**src/rtl/multicycle_control_fsm_if.sv**
```systemverilog
// Control bus between the decoder/datapath and the multi-cycle control unit.
// With CTRL_MEM_WAIT_EN defined the bus also carries mem_ready from data memory.
interface multicycle_control_fsm_if #(
  parameter int CNT_W = 16
);
  logic [4:0]       opfn;
`ifdef CTRL_MEM_WAIT_EN
  logic             mem_ready;
`endif
  logic             nia;
  logic             reg_dst;
  logic             reg_write;
  logic             alu_src;
  logic [2:0]       alu_fn;
  logic             mem_write;
  logic             mem_read;
  logic             mem_to_reg;
  logic             pc_en;
  logic             halted;
  logic             illegal_op;
  logic [2:0]       state;
  logic [CNT_W-1:0] instr_count;

`ifdef CTRL_MEM_WAIT_EN
  modport master (
    input  opfn, mem_ready,
    output nia, reg_dst, reg_write, alu_src, alu_fn, mem_write, mem_read,
           mem_to_reg, pc_en, halted, illegal_op, state, instr_count
  );
  modport slave (
    output opfn, mem_ready,
    input  nia, reg_dst, reg_write, alu_src, alu_fn, mem_write, mem_read,
           mem_to_reg, pc_en, halted, illegal_op, state, instr_count
  );
`else
  modport master (
    input  opfn,
    output nia, reg_dst, reg_write, alu_src, alu_fn, mem_write, mem_read,
           mem_to_reg, pc_en, halted, illegal_op, state, instr_count
  );
  modport slave (
    output opfn,
    input  nia, reg_dst, reg_write, alu_src, alu_fn, mem_write, mem_read,
           mem_to_reg, pc_en, halted, illegal_op, state, instr_count
  );
`endif
endinterface

```
**src/rtl/multicycle_control_fsm.sv**
```systemverilog
// Multi-cycle control unit: FETCH/DECODE/EXEC/MEM/WB sequencing for the 8-bit datapath.
// Optional CTRL_MEM_WAIT_EN lets MEM stall on mem_ready.
module multicycle_control_fsm #(
  parameter int         CNT_W   = 16,
  parameter logic [4:0] HALT_OP = 5'b11111
) (
  input logic                    clk,
  input logic                    rst,
  multicycle_control_fsm_if.master bus
);

  typedef enum logic [2:0] {
    S_FETCH  = 3'd0,
    S_DECODE = 3'd1,
    S_EXEC   = 3'd2,
    S_MEM    = 3'd3,
    S_WB     = 3'd4,
    S_HALT   = 3'd5
  } state_t;

  typedef enum logic [2:0] {
    C_R, C_ADDI, C_LW, C_SW, C_BEQ, C_J, C_HALT, C_ILL
  } cls_t;

  state_t           state_reg, state_next;
  logic [4:0]       opfn_q_reg;
  logic [CNT_W-1:0] count_reg;
  logic             retire;
  logic             mem_ok;
  cls_t             cls_in, cls_q;

  // HALT_OP is checked first so it wins even if it aliases a legal opcode.
  function automatic cls_t classify(input logic [4:0] op);
    cls_t c;
    if (op == HALT_OP)          c = C_HALT;
    else if (op[4:3] == 2'b00)  c = C_R;
    else if (op == 5'b01000)    c = C_ADDI;
    else if (op == 5'b01001)    c = C_LW;
    else if (op == 5'b01010)    c = C_SW;
    else if (op == 5'b01011)    c = C_BEQ;
    else if (op == 5'b01100)    c = C_J;
    else                        c = C_ILL;
    return c;
  endfunction

  assign cls_in = classify(bus.opfn);
  assign cls_q  = classify(opfn_q_reg);

`ifdef CTRL_MEM_WAIT_EN
  assign mem_ok = bus.mem_ready;
`else
  assign mem_ok = 1'b1;
`endif

  always_comb begin
    state_next     = state_reg;
    retire         = 1'b0;
    bus.nia        = 1'b0;
    bus.reg_dst    = 1'b0;
    bus.reg_write  = 1'b0;
    bus.alu_src    = 1'b0;
    bus.alu_fn     = 3'b000;
    bus.mem_write  = 1'b0;
    bus.mem_read   = 1'b0;
    bus.mem_to_reg = 1'b0;
    bus.pc_en      = 1'b0;
    bus.halted     = 1'b0;
    bus.illegal_op = 1'b0;

    // ALU controls are held from EXEC to the final state so operands stay stable.
    if (state_reg == S_EXEC || state_reg == S_MEM || state_reg == S_WB) begin
      case (cls_q)
        C_R:                 begin bus.alu_fn = opfn_q_reg[2:0]; bus.alu_src = 1'b0; end
        C_ADDI, C_LW, C_SW:  begin bus.alu_fn = 3'b000;          bus.alu_src = 1'b1; end
        C_BEQ:               begin bus.alu_fn = 3'b001;          bus.alu_src = 1'b0; end
        default:             begin bus.alu_fn = 3'b000;          bus.alu_src = 1'b0; end
      endcase
    end

    case (state_reg)
      S_FETCH: state_next = S_DECODE;
      S_DECODE: begin
        case (cls_in)
          C_HALT: state_next = S_HALT;
          C_ILL: begin
            bus.illegal_op = 1'b1;
            bus.pc_en      = 1'b1;
            state_next     = S_FETCH;
          end
          default: state_next = S_EXEC;
        endcase
      end
      S_EXEC: begin
        bus.nia = (cls_q == C_J);
        if (cls_q == C_BEQ || cls_q == C_J) begin
          retire     = 1'b1;
          state_next = S_FETCH;
        end else if (cls_q == C_LW || cls_q == C_SW) begin
          state_next = S_MEM;
        end else begin
          state_next = S_WB;
        end
      end
      S_MEM: begin
        bus.mem_read  = (cls_q == C_LW);
        bus.mem_write = (cls_q == C_SW) && mem_ok;
        if (mem_ok) begin
          if (cls_q == C_SW) begin
            retire     = 1'b1;
            state_next = S_FETCH;
          end else begin
            state_next = S_WB;
          end
        end
      end
      S_WB: begin
        bus.reg_write  = 1'b1;
        bus.reg_dst    = (cls_q == C_R);
        bus.mem_read   = (cls_q == C_LW);
        bus.mem_to_reg = (cls_q == C_LW);
        retire         = 1'b1;
        state_next     = S_FETCH;
      end
      S_HALT: bus.halted = 1'b1;
      default: state_next = S_FETCH;
    endcase

    if (retire) bus.pc_en = 1'b1;

    // Abandon the in-flight instruction immediately while reset is held.
    if (rst) begin
      bus.nia        = 1'b0;
      bus.reg_dst    = 1'b0;
      bus.reg_write  = 1'b0;
      bus.alu_src    = 1'b0;
      bus.alu_fn     = 3'b000;
      bus.mem_write  = 1'b0;
      bus.mem_read   = 1'b0;
      bus.mem_to_reg = 1'b0;
      bus.pc_en      = 1'b0;
      bus.halted     = 1'b0;
      bus.illegal_op = 1'b0;
    end
  end

  always_ff @(posedge clk) begin
    if (rst) begin
      state_reg  <= S_FETCH;
      opfn_q_reg <= 5'b00000;
      count_reg  <= '0;
    end else begin
      state_reg <= state_next;
      if (state_reg == S_DECODE) opfn_q_reg <= bus.opfn;
      if (retire) count_reg <= count_reg + CNT_W'(1);
    end
  end

  assign bus.state       = state_reg;
  assign bus.instr_count = count_reg;

endmodule

```
**src/flat_wrapper.sv**
```systemverilog
// flat-port wrapper written by rule: the top's interface ports become plain ports
module multicycle_control_fsm_flat 
#(
  parameter int         CNT_W   = 16,
  parameter logic [4:0] HALT_OP = 5'b11111
)
  (clk, rst, bus_opfn, bus_nia, bus_reg_dst, bus_reg_write, bus_alu_src, bus_alu_fn, bus_mem_write, bus_mem_read, bus_mem_to_reg, bus_pc_en, bus_halted, bus_illegal_op, bus_state, bus_instr_count);
  multicycle_control_fsm_if #(.CNT_W(CNT_W)) bus_i ();
  input logic clk;
  input logic rst;
  input wire logic [$bits(bus_i.opfn)-1:0] bus_opfn;
  output wire logic [$bits(bus_i.nia)-1:0] bus_nia;
  output wire logic [$bits(bus_i.reg_dst)-1:0] bus_reg_dst;
  output wire logic [$bits(bus_i.reg_write)-1:0] bus_reg_write;
  output wire logic [$bits(bus_i.alu_src)-1:0] bus_alu_src;
  output wire logic [$bits(bus_i.alu_fn)-1:0] bus_alu_fn;
  output wire logic [$bits(bus_i.mem_write)-1:0] bus_mem_write;
  output wire logic [$bits(bus_i.mem_read)-1:0] bus_mem_read;
  output wire logic [$bits(bus_i.mem_to_reg)-1:0] bus_mem_to_reg;
  output wire logic [$bits(bus_i.pc_en)-1:0] bus_pc_en;
  output wire logic [$bits(bus_i.halted)-1:0] bus_halted;
  output wire logic [$bits(bus_i.illegal_op)-1:0] bus_illegal_op;
  output wire logic [$bits(bus_i.state)-1:0] bus_state;
  output wire logic [$bits(bus_i.instr_count)-1:0] bus_instr_count;
  assign bus_i.opfn = bus_opfn;
  assign bus_nia = bus_i.nia;
  assign bus_reg_dst = bus_i.reg_dst;
  assign bus_reg_write = bus_i.reg_write;
  assign bus_alu_src = bus_i.alu_src;
  assign bus_alu_fn = bus_i.alu_fn;
  assign bus_mem_write = bus_i.mem_write;
  assign bus_mem_read = bus_i.mem_read;
  assign bus_mem_to_reg = bus_i.mem_to_reg;
  assign bus_pc_en = bus_i.pc_en;
  assign bus_halted = bus_i.halted;
  assign bus_illegal_op = bus_i.illegal_op;
  assign bus_state = bus_i.state;
  assign bus_instr_count = bus_i.instr_count;
  multicycle_control_fsm #(.CNT_W(CNT_W), .HALT_OP(HALT_OP)) u_core (.clk(clk), .rst(rst), .bus(bus_i));
endmodule
```
**config.mk**
```make
export PLATFORM = asap7
export DESIGN_NAME = multicycle_control_fsm_flat
export DESIGN_NICKNAME = d
export VERILOG_FILES = /design/src/rtl/multicycle_control_fsm_if.sv /design/src/rtl/multicycle_control_fsm.sv /design/src/flat_wrapper.sv
export SDC_FILE = /design/constraint.sdc
export NUM_CORES = 1
export LEC_CHECK = 0
export BUFFER_PORTS_ARGS = -buffer_cell BUFx2_ASAP7_75t_R
export CORE_ASPECT_RATIO = 2
export CORE_MARGIN = 1
export CORE_UTILIZATION = 45
export CORNER = BC
export CTS_BUF_LIST = BUFx4_ASAP7_75t_R BUFx8_ASAP7_75t_R
export DETAILED_ROUTE_END_ITERATION = 16
export PLACE_DENSITY = 0.7
export SLEW_MARGIN = 20
export SYNTH_ARGS = -nofsm -noshare
export SYNTH_HDL_FRONTEND = slang
export SYNTH_SLANG_ARGS = --single-unit
```
**constraint.sdc**
```tcl
# times in ps, capacitances in fF
create_clock -name clk -period 270 [get_ports clk]
set_input_delay 27 -clock clk [delete_from_list [all_inputs] [get_ports clk]]
set_output_delay 27 -clock clk [all_outputs]
set_load 5 [all_outputs]
```
==> results of run 1 <==
-- placed cells by master (no fill, tap or decap) --
cell       n
AND4x1     7
OR5x1      2
AO21x1     7
OAI21x1   11
AOI21x1    2
OA21x2     7
XNOR2x2    2
OR4x1     10
BUFx2     38
AOI211x1   1
NOR3x1     3
AND5x1     1
OR3x1      7
BUFx4      3
OA211x2   13
AO221x1    2
NOR2x1     7
NAND2x1   10
OR2x2      6
AND2x2     7
OR3x2      1
DFFHQNx1  24
BUFx8      1
BUFx3      9
AND3x1    10
INVx1     30
-- per-layer routing --
metal | global-route usage, % | wire [microns] | part of all wire [%]
M7 | 0 | 0 | 0
M6 | 0 | 0 | 0
M5 | 1.95 | 14 | 3.3
M4 | 2.79 | 36 | 8.5
M3 | 16.2 | 242 | 57
M2 | 11.1 | 131 | 31
-- worst reg2reg max path, stage delays in order (launching register included) --
cell      delay, ps
DFFHQNx1         49
OR4x1            36
OR3x2            32
OR3x1            23
AO221x1          35
BUFx3            23
OR4x1            28
NAND2x1           8
-- layout make-up --
| type | count | area share, % |
|---|---|---|
| Inverter | 30 | 4.99 |
| Clock buffer | 4 | 1.83 |
| Tap cell | 70 | 7.76 |
| Timing Repair Buffer | 47 | 13.5 |
| Sequential cell | 24 | 26.6 |
| Multi-Input combinational cell | 116 | 45.3 |
-- where the power goes --
part | total, mW | switching, mW | internal (mW) | leakage [nW]
registers | 0.151 | 0.00736 | 0.143 | 3.93
logic | 0.0774 | 0.0438 | 0.0336 | 12.0
clock network | 0.0846 | 0.0412 | 0.0434 | 0.381
-- worst min path at each step --
| stage | start | endpoint | cells after the start |
|---|---|---|---|
| after global placement | u_core.bus.instr_count[7] | u_core.bus.instr_count[7] | 1 |
| final | bus_opfn[1] | u_core.opfn_q_reg[1] | 2 |
| after detailed placement | u_core.bus.instr_count[7] | u_core.bus.instr_count[7] | 1 |
| after floorplan | rst | u_core.bus.instr_count[11] | 2 |
| after CTS | bus_opfn[1] | u_core.opfn_q_reg[1] | 2 |
| after global routing | bus_opfn[1] | u_core.opfn_q_reg[1] | 2 |
-- logic make-up after synthesis --
logic type             share of synthesized area, %
flip-flops                                     33.2
buffers and inverters                          10.1
AND/OR/NAND/NOR                                32.2
XOR/XNOR                                       1.52
AO/OA/AOI/OAI                                  22.9
-- through the flow --
| stage | cell area [sq um] | utilization, % |
|---|---|---|
| detailed placement | 25.8 | 56.9 |
| finish | 26.3 | 57.9 |
| global placement | 25.8 | 56.9 |
| floorplan | 21.1 | - |
| global route | 26.3 | 57.9 |
| CTS | 26.3 | 57.9 |
-- synthesized netlist by cell type --
cell and number:
AO221x1 2, INVx1 30, AO21x1 7, AND5x1 1
AND3x1 10, NAND2x1 10, OR4x1 10, DFFHQNx1 24
BUFx3 1, XNOR2x2 2, AOI211x1 1, OA21x2 7
OA211x2 13, OAI21x1 11, OR3x1 7, OR2x2 6
NOR3x1 3, AOI21x1 2, BUFx2 8, NOR2x1 7
OR5x1 2, AND4x1 7, BUFx6f 1, AND2x2 7
OR3x2 1
==> run summary, run 1 <==
status: complete, no violations
Total GRT Usage: 6.77%
RSZ-0062 raised after global routing: no
dpl ws: 25.3 ps
Placeable Area: 45.4 sq um
post-synthesis sequential area ratio: 33.2%
cell count after synthesis: 180
Final period util: 96.6%
root buffer cell: BUFx4
slowest stage delay, CP: 48 ps
worst hold path class: input pin to flop
synth warn: 1
postcts setup bufs: 0
share of the synthesized area in the top cell type: 33.2%
Layout Skew: 1.98 ps
final wirelength: 425 microns
Syn Area/Cell: 0.117 sq um
setup ws final: 9.16 ps
CP max FO: 8
Achievable Freq: 3830 MHz
fill count: 303
Worst R2R Setup Slack: 28 ps
total power: 0.313 mW
die height: 11.7 microns
routed vias/inst: 5.79
DIE AREA: 79.8 sq um
Initial Utilization: 46.4%
worst slew pin tran: 53.3 ps
DRT antenna net count: 0
area grow syn2layout: 25.0%
CP Launch Point: u_core.bus.state[1]
Synthesized Nets: 187
Port Buffers: 38
final setup TNS: 0 ps
Synth area leader: DFFHQNx1
crit-path leading delay family: compound AO/OA/AOI/OAI gates
Slew HR: 83.4%
endpoints failing setup: 0
Mapped Area: 21.1 sq um
final slew viol count: 0
TritonCTS clock tree: done
via count: 1686
Worst Setup Path Type: flop to output pin
Worst path depth: 7
Clock Tree Buf Depth: 2
WL/cell: 1.46 microns
Crit path required time: 243 ps
first-pass GRT wire length: 699 microns
hold_buf cts: 0
clk sink count: 24
largest net degree at the start of global routing: 21
share of cells above drive strength 1: 39.4%
gp weighted congestion: 0.590
R2R cell count: 7
CTS H-tree lvls: 1
CP max stage cell: DFFHQNx1
Crit Reg-Reg Endpoint: u_core.bus.instr_count[11]
grt total ovfl: 0
Hold WS: 7.44 ps
Seq cells post-synth: 24
Critical Path AT: 234 ps
reg2reg start: u_core.bus.instr_count[1]
CP cell instances: INVx1 -> OR3x1 -> INVx1 -> OA211x2 -> OA211x2 -> AO21x1 -> BUFx2
leakage: 16.4 nW
max reg flops: 16
FF/Latch Area: 7.00 sq um
vias in the first global route: 1730
peak supply drop: 0.00413 V
residual DRC count: 0
Clk pin slew, worst setup/hold paths: 19 ps
drt first pass iters: 4
DP HPWL: 348 microns
DRC marker count from the first detailed-route iteration: 28
Placed Cells: 287
Final min period: 261 ps
crit path launch type: flop
Worst setup EP type: output pin
Power Density: 11900 nW/um^2
Post-Layout Cell Count: 291
number of antenna diodes: 0
maxcap violations: 0
Die Wd: 6.84 microns
top cells by area, synth: DFFHQNx1 33%, OA211x2 7.2%, INVx1 6.2%
worst-skew pair later-pin latency: 40 ps
Rows: 35
Final Hold Viols: 0
IO Count: 39
CTS-repair resized insts: 0
Num CTS Buffers: 3
crit path to: bus_pc_en
synth unique cells: 25
area of the multi-input gates: 11.9 sq um
layout net count: 229
Buf/Inv on CP: 3
Power figures use the tool's default switching activity.
==> run 2: changes to the inputs <==
--- a/config.mk
+++ b/config.mk
@@ -13,6 +13,7 @@
 export CTS_BUF_LIST = BUFx4_ASAP7_75t_R BUFx8_ASAP7_75t_R
 export DETAILED_ROUTE_END_ITERATION = 16
 export PLACE_DENSITY = 0.7
+export REMOVE_ABC_BUFFERS = 1
 export SLEW_MARGIN = 20
 export SYNTH_ARGS = -nofsm -noshare
 export SYNTH_HDL_FRONTEND = slang
==> run summary, run 2 (same netlist as run 1, synthesis figures left out) <==
slowest stage delay, CP: 47 ps (about the same)
DRC marker count from the first detailed-route iteration: 41 (+46%)
drt first pass iters: 2 (-2)
Design Area, Final: 26.1 sq um (-1.0%)
crit-path leading delay family: compound AO/OA/AOI/OAI gates
Clk pin slew, worst setup/hold paths: 19 ps (about the same)
Num CTS Buffers: 3 (unchanged)
area grow syn2layout: 23.8%
commonest non-fill, non-tap cell in the layout: BUFx2
Port Buffers: 38 (unchanged)
maxcap violations: 0 (unchanged)
share of cells above drive strength 1: 38.8% (-0.55 points)
peak supply drop: 0.00361 V (-13%)
Final period util: 96.6% (about the same)
via count: 1750 (+3.8%)
CP max stage cell: DFFHQNx1
Worst Setup Path Type: flop to output pin
Placeable Area: 45.4 sq um (unchanged)
fill count: 255 (-16%)
Rows: 35 (unchanged)
status: complete, no violations
max reg flops: 16 (unchanged)
crit path launch type: flop
postcts setup bufs: 0 (unchanged)
R2R cell count: 7 (unchanged)
FF/Latch Area: 7.00 sq um (unchanged)
setup ws final: 9.22 ps (+0.0621 ps)
CP max FO: 8 (unchanged)
endpoints failing setup: 0 (unchanged)
Buf/Inv on CP: 3 (unchanged)
WHS Path Cells: 2 (unchanged)
Initial Utilization: 46.4% (unchanged)
Slew HR: 82.0% (-1.3 points)
total power: 0.295 mW (-5.5%)
DP HPWL: 359 microns (+3.3%)
Final Hold Viols: 0 (unchanged)
WL/cell: 1.59 microns (+9.0%)
TritonCTS clock tree: done
CP cell instances: INVx1 -> OR3x1 -> INVx1 -> OA211x2 -> OA211x2 -> AO21x1 -> BUFx2
number of antenna diodes: 0 (unchanged)
Achievable Freq: 3830 MHz (about the same)
Final min period: 261 ps (-0.0621 ps)
CTS H-tree lvls: 1 (unchanged)
Power Density: 11300 nW/um^2 (-4.6%)
final setup TNS: 0 ps (unchanged)
clk sink count: 24 (unchanged)
final wirelength: 460 microns (+8.2%)
RSZ-0062 raised after global routing: no
layout net count: 228 (-0.44%)
worst hold path class: input pin to flop
first-pass GRT wire length: 716 microns (+2.4%)
final slew viol count: 0 (unchanged)
Total GRT Usage: 7.15% (+0.38 points)
hold_buf cts: 0 (unchanged)
DIE AREA: 79.8 sq um (unchanged)
IO Count: 39 (unchanged)
grt total ovfl: 0 (unchanged)
routed vias/inst: 6.06 (+4.5%)
Worst path depth: 7 (unchanged)
DRT antenna net count: 0 (unchanged)
gp weighted congestion: 0.596 (+1.1%)
residual DRC count: 0 (unchanged)
worst slew pin tran: 57.5 ps (+4.27 ps)
die height: 11.7 microns (unchanged)
leakage: 16.1 nW (-1.9%)
Die Wd: 6.84 microns (unchanged)
Clock Tree Buf Depth: 2 (unchanged)
vias in the first global route: 1653 (-4.5%)
placed cell area: 25.7 sq um (-0.34%)
dpl ws: 27.9 ps (+2.62 ps)
Worst setup EP type: output pin
Crit path required time: 243 ps (about the same)
largest net degree at the start of global routing: 21 (unchanged)
root buffer cell: BUFx4
Critical Path AT: 234 ps (about the same)
CTS-repair resized insts: 0 (unchanged)
highest-count cells in the layout ignoring fill and taps: 38 x BUFx2, 30 x INVx1, 24 x DFFHQNx1
worst-skew pair later-pin latency: 40 ps (about the same)
Layout Skew: 2.21 ps (+0.230 ps)
area of the multi-input gates: 11.9 sq um (unchanged)
## run 2: cell type report
class | count | share of cell area (%)
multi-input combinational | 116 | 45.8
timing repair buffer | 46 | 13.3
tap | 70 | 7.83
inverter | 30 | 5.04
clock buffer | 3 | 1.18
sequential | 24 | 26.9
## run 2: per-stage QoR
stage | instances | utilization, % | hold WS (ps)
after floorplan | 170 | - | 21.7
after global placement | 286 | 56.7 | 42.2
after detailed placement | 286 | 56.7 | 42.2
after CTS | 289 | 57.4 | 8.35
after global routing | 289 | 57.4 | 7.60
final | 289 | 57.4 | 7.97
## run 2: worst paths after layout
check | start | slack, ps | end
worst max-delay path | u_core.bus.state[1] | 9 | bus_pc_en
worst min-delay path | bus_opfn[1] | 8 | u_core.opfn_q_reg[1]
worst max register to register | u_core.bus.instr_count[0] | 29 | u_core.bus.instr_count[15]
worst min register to register | u_core.bus.instr_count[7] | 42 | u_core.bus.instr_count[7]
## run 2: power breakdown
part / switching (mW) / internal (mW)
Combinational: 0.0442 / 0.0334
Clock: 0.0395 / 0.0270
Sequential: 0.00799 / 0.143
Total: 0.0917 / 0.204
## run 2: worst register-to-register path, stage delays in order, from the launching register on
cell and delay (ps):
DFFHQNx1 49, OR4x1 35, OR3x2 32, OR3x1 22
AO221x1 31, BUFx3 25, OR4x1 31, OAI21x1 7
## run 2: metal layers
layer  routed length, microns  up-vias  GRT usage, %
M1                          -      703             -
M2                        146      938          12.0
M7                          0        -             0
M5                         16        0          2.01
M4                         40       23          3.19
M3                        258       86          16.8
M6                          0        0             0
==> run 3: changes to the inputs <==
--- a/config.mk
+++ b/config.mk
@@ -12,7 +12,8 @@
 export CORNER = BC
 export CTS_BUF_LIST = BUFx4_ASAP7_75t_R BUFx8_ASAP7_75t_R
 export DETAILED_ROUTE_END_ITERATION = 16
-export PLACE_DENSITY = 0.7
+export GPL_ROUTABILITY_DRIVEN = 0
+export PLACE_DENSITY = 0.66
 export REMOVE_ABC_BUFFERS = 1
 export SLEW_MARGIN = 20
 export SYNTH_ARGS = -nofsm -noshare
==> run summary, run 3 (same netlist as run 1, synthesis figures left out) <==
status: complete, no violations
Design Area, Final: 26.6 sq um (+1.9%)
share of cells above drive strength 1: 39.9% (+1.1 points)
final wirelength: 483 microns (+5.0%)
DRT antenna net count: 0 (unchanged)
Final Hold Viols: 0 (unchanged)
first-pass GRT wire length: 788 microns (+10%)
worst-skew pair later-pin latency: 40 ps (about the same)
Crit path required time: 243 ps (about the same)
root buffer cell: BUFx4
postcts setup bufs: 0 (unchanged)
routed vias/inst: 6.02 (-0.58%)
peak supply drop: 0.00404 V (+12%)
Power Density: 11900 nW/um^2 (+5.1%)
crit path launch type: flop
Buf/Inv on CP: 4 (+1)
Layout Skew: 2.82 ps (+0.617 ps)
leakage: 16.7 nW (+4.2%)
final setup TNS: 0 ps (unchanged)
commonest non-fill, non-tap cell in the layout: BUFx2
highest-count cells in the layout ignoring fill and taps: 38 x BUFx2, 30 x INVx1, 24 x DFFHQNx1
Clock Tree Buf Depth: 2 (unchanged)
die height: 11.7 microns (unchanged)
vias in the first global route: 1815 (+9.8%)
CP cell instances: INVx1 -> BUFx3 -> OR3x1 -> INVx1 -> OA211x2 -> OA211x2 -> AO21x1 -> BUFx2
area grow syn2layout: 26.1%
Num CTS Buffers: 3 (unchanged)
CP max stage cell: DFFHQNx1
largest net degree at the start of global routing: 21 (unchanged)
Rows: 35 (unchanged)
Worst setup EP type: output pin
crit-path leading delay family: compound AO/OA/AOI/OAI gates
total power: 0.316 mW (+7.1%)
RSZ-0062 raised after global routing: no
DP HPWL: 391 microns (+8.8%)
Final min period: 259 ps (-1.55 ps)
Initial Utilization: 46.4% (unchanged)
DRC marker count from the first detailed-route iteration: 34 (-17%)
Clk pin slew, worst setup/hold paths: 20 ps (about the same)
max reg flops: 16 (unchanged)
CP max FO: 7 (-1)
Critical Path AT: 232 ps (-2 ps)
post-layout util: 58.5% (+1.1 points)
WL/cell: 1.65 microns (+3.6%)
endpoints failing setup: 0 (unchanged)
dpl ws: 29.0 ps (+1.07 ps)
placed cell area: 26.1 sq um (+1.2%)
number of antenna diodes: 0 (unchanged)
final slew viol count: 0 (unchanged)
Achievable Freq: 3860 MHz (+0.60%)
CTS-repair resized insts: 0 (unchanged)
worst slew pin tran: 53.4 ps (-4.13 ps)
Slew HR: 83.3% (+1.3 points)
Worst Setup Path Type: flop to output pin
maxcap violations: 0 (unchanged)
clk sink count: 24 (unchanged)
hold_buf cts: 0 (unchanged)
setup ws final: 10.8 ps (+1.55 ps)
IO Count: 39 (unchanged)
Final period util: 96.0% (-0.57 points)
CTS H-tree lvls: 1 (unchanged)
drt first pass iters: 4 (+2)
Placeable Area: 45.4 sq um (unchanged)
TritonCTS clock tree: done
residual DRC count: 0 (unchanged)
Total GRT Usage: 7.85% (+0.71 points)
Die Wd: 6.84 microns (unchanged)
DIE AREA: 79.8 sq um (unchanged)
grt total ovfl: 0 (unchanged)
slowest stage delay, CP: 48 ps (about the same)
Port Buffers: 38 (unchanged)
layout net count: 231 (+1.3%)
worst hold path class: input pin to flop
via count: 1764 (+0.80%)
run 3: changes by cell type in the layout (fill, tap and decap cells not counted), sizes merged:
cell  previous run  this run
BUF             49        53
run 3: metal layers:
metal	routed length [microns]	track usage (%)	share of wire [%]	up-vias
M1	-	-	-	710
M2	145	13.2	30	924
M3	270	17.6	56	107
M4	44	3.13	9.1	23
M5	23	3.70	4.8	0
M6	0	0	0	0
M7	0	0	0	-
run 3: layout make-up:
type	count	area [sq um]
Clock buffer	4	0.481
Fill cell	271	18.9
Inverter	30	1.31
Multi-Input combinational cell	116	11.9
Sequential cell	24	7.00
Tap cell	70	2.04
Timing Repair Buffer	49	3.79
run 3: path summary, 6_finish.rpt:
check	from	to	slack [ps]	cells after the start
worst max-delay path	u_core.bus.state[1]	bus_pc_en	11	8
worst min-delay path	bus_opfn[1]	u_core.opfn_q_reg[1]	9	2
worst max register to register	u_core.bus.instr_count[2]	u_core.bus.instr_count[9]	30	7
worst min register to register	u_core.bus.instr_count[7]	u_core.bus.instr_count[7]	42	1
run 3: through the flow:
stage	hold slack [ps]	cells
final	8.66	293
after global routing	7.65	293
after CTS	8.48	293
after detailed placement	41.5	289
after global placement	40.9	289
after floorplan	21.7	170
run 3: report_power, final:
| part | total [mW] | internal, mW | switching [mW] |
|---|---|---|---|
| logic | 0.0809 | 0.0349 | 0.0460 |
| registers | 0.150 | 0.143 | 0.00671 |
| clock network | 0.0855 | 0.0435 | 0.0420 |
| total | 0.316 | 0.221 | 0.0947 |
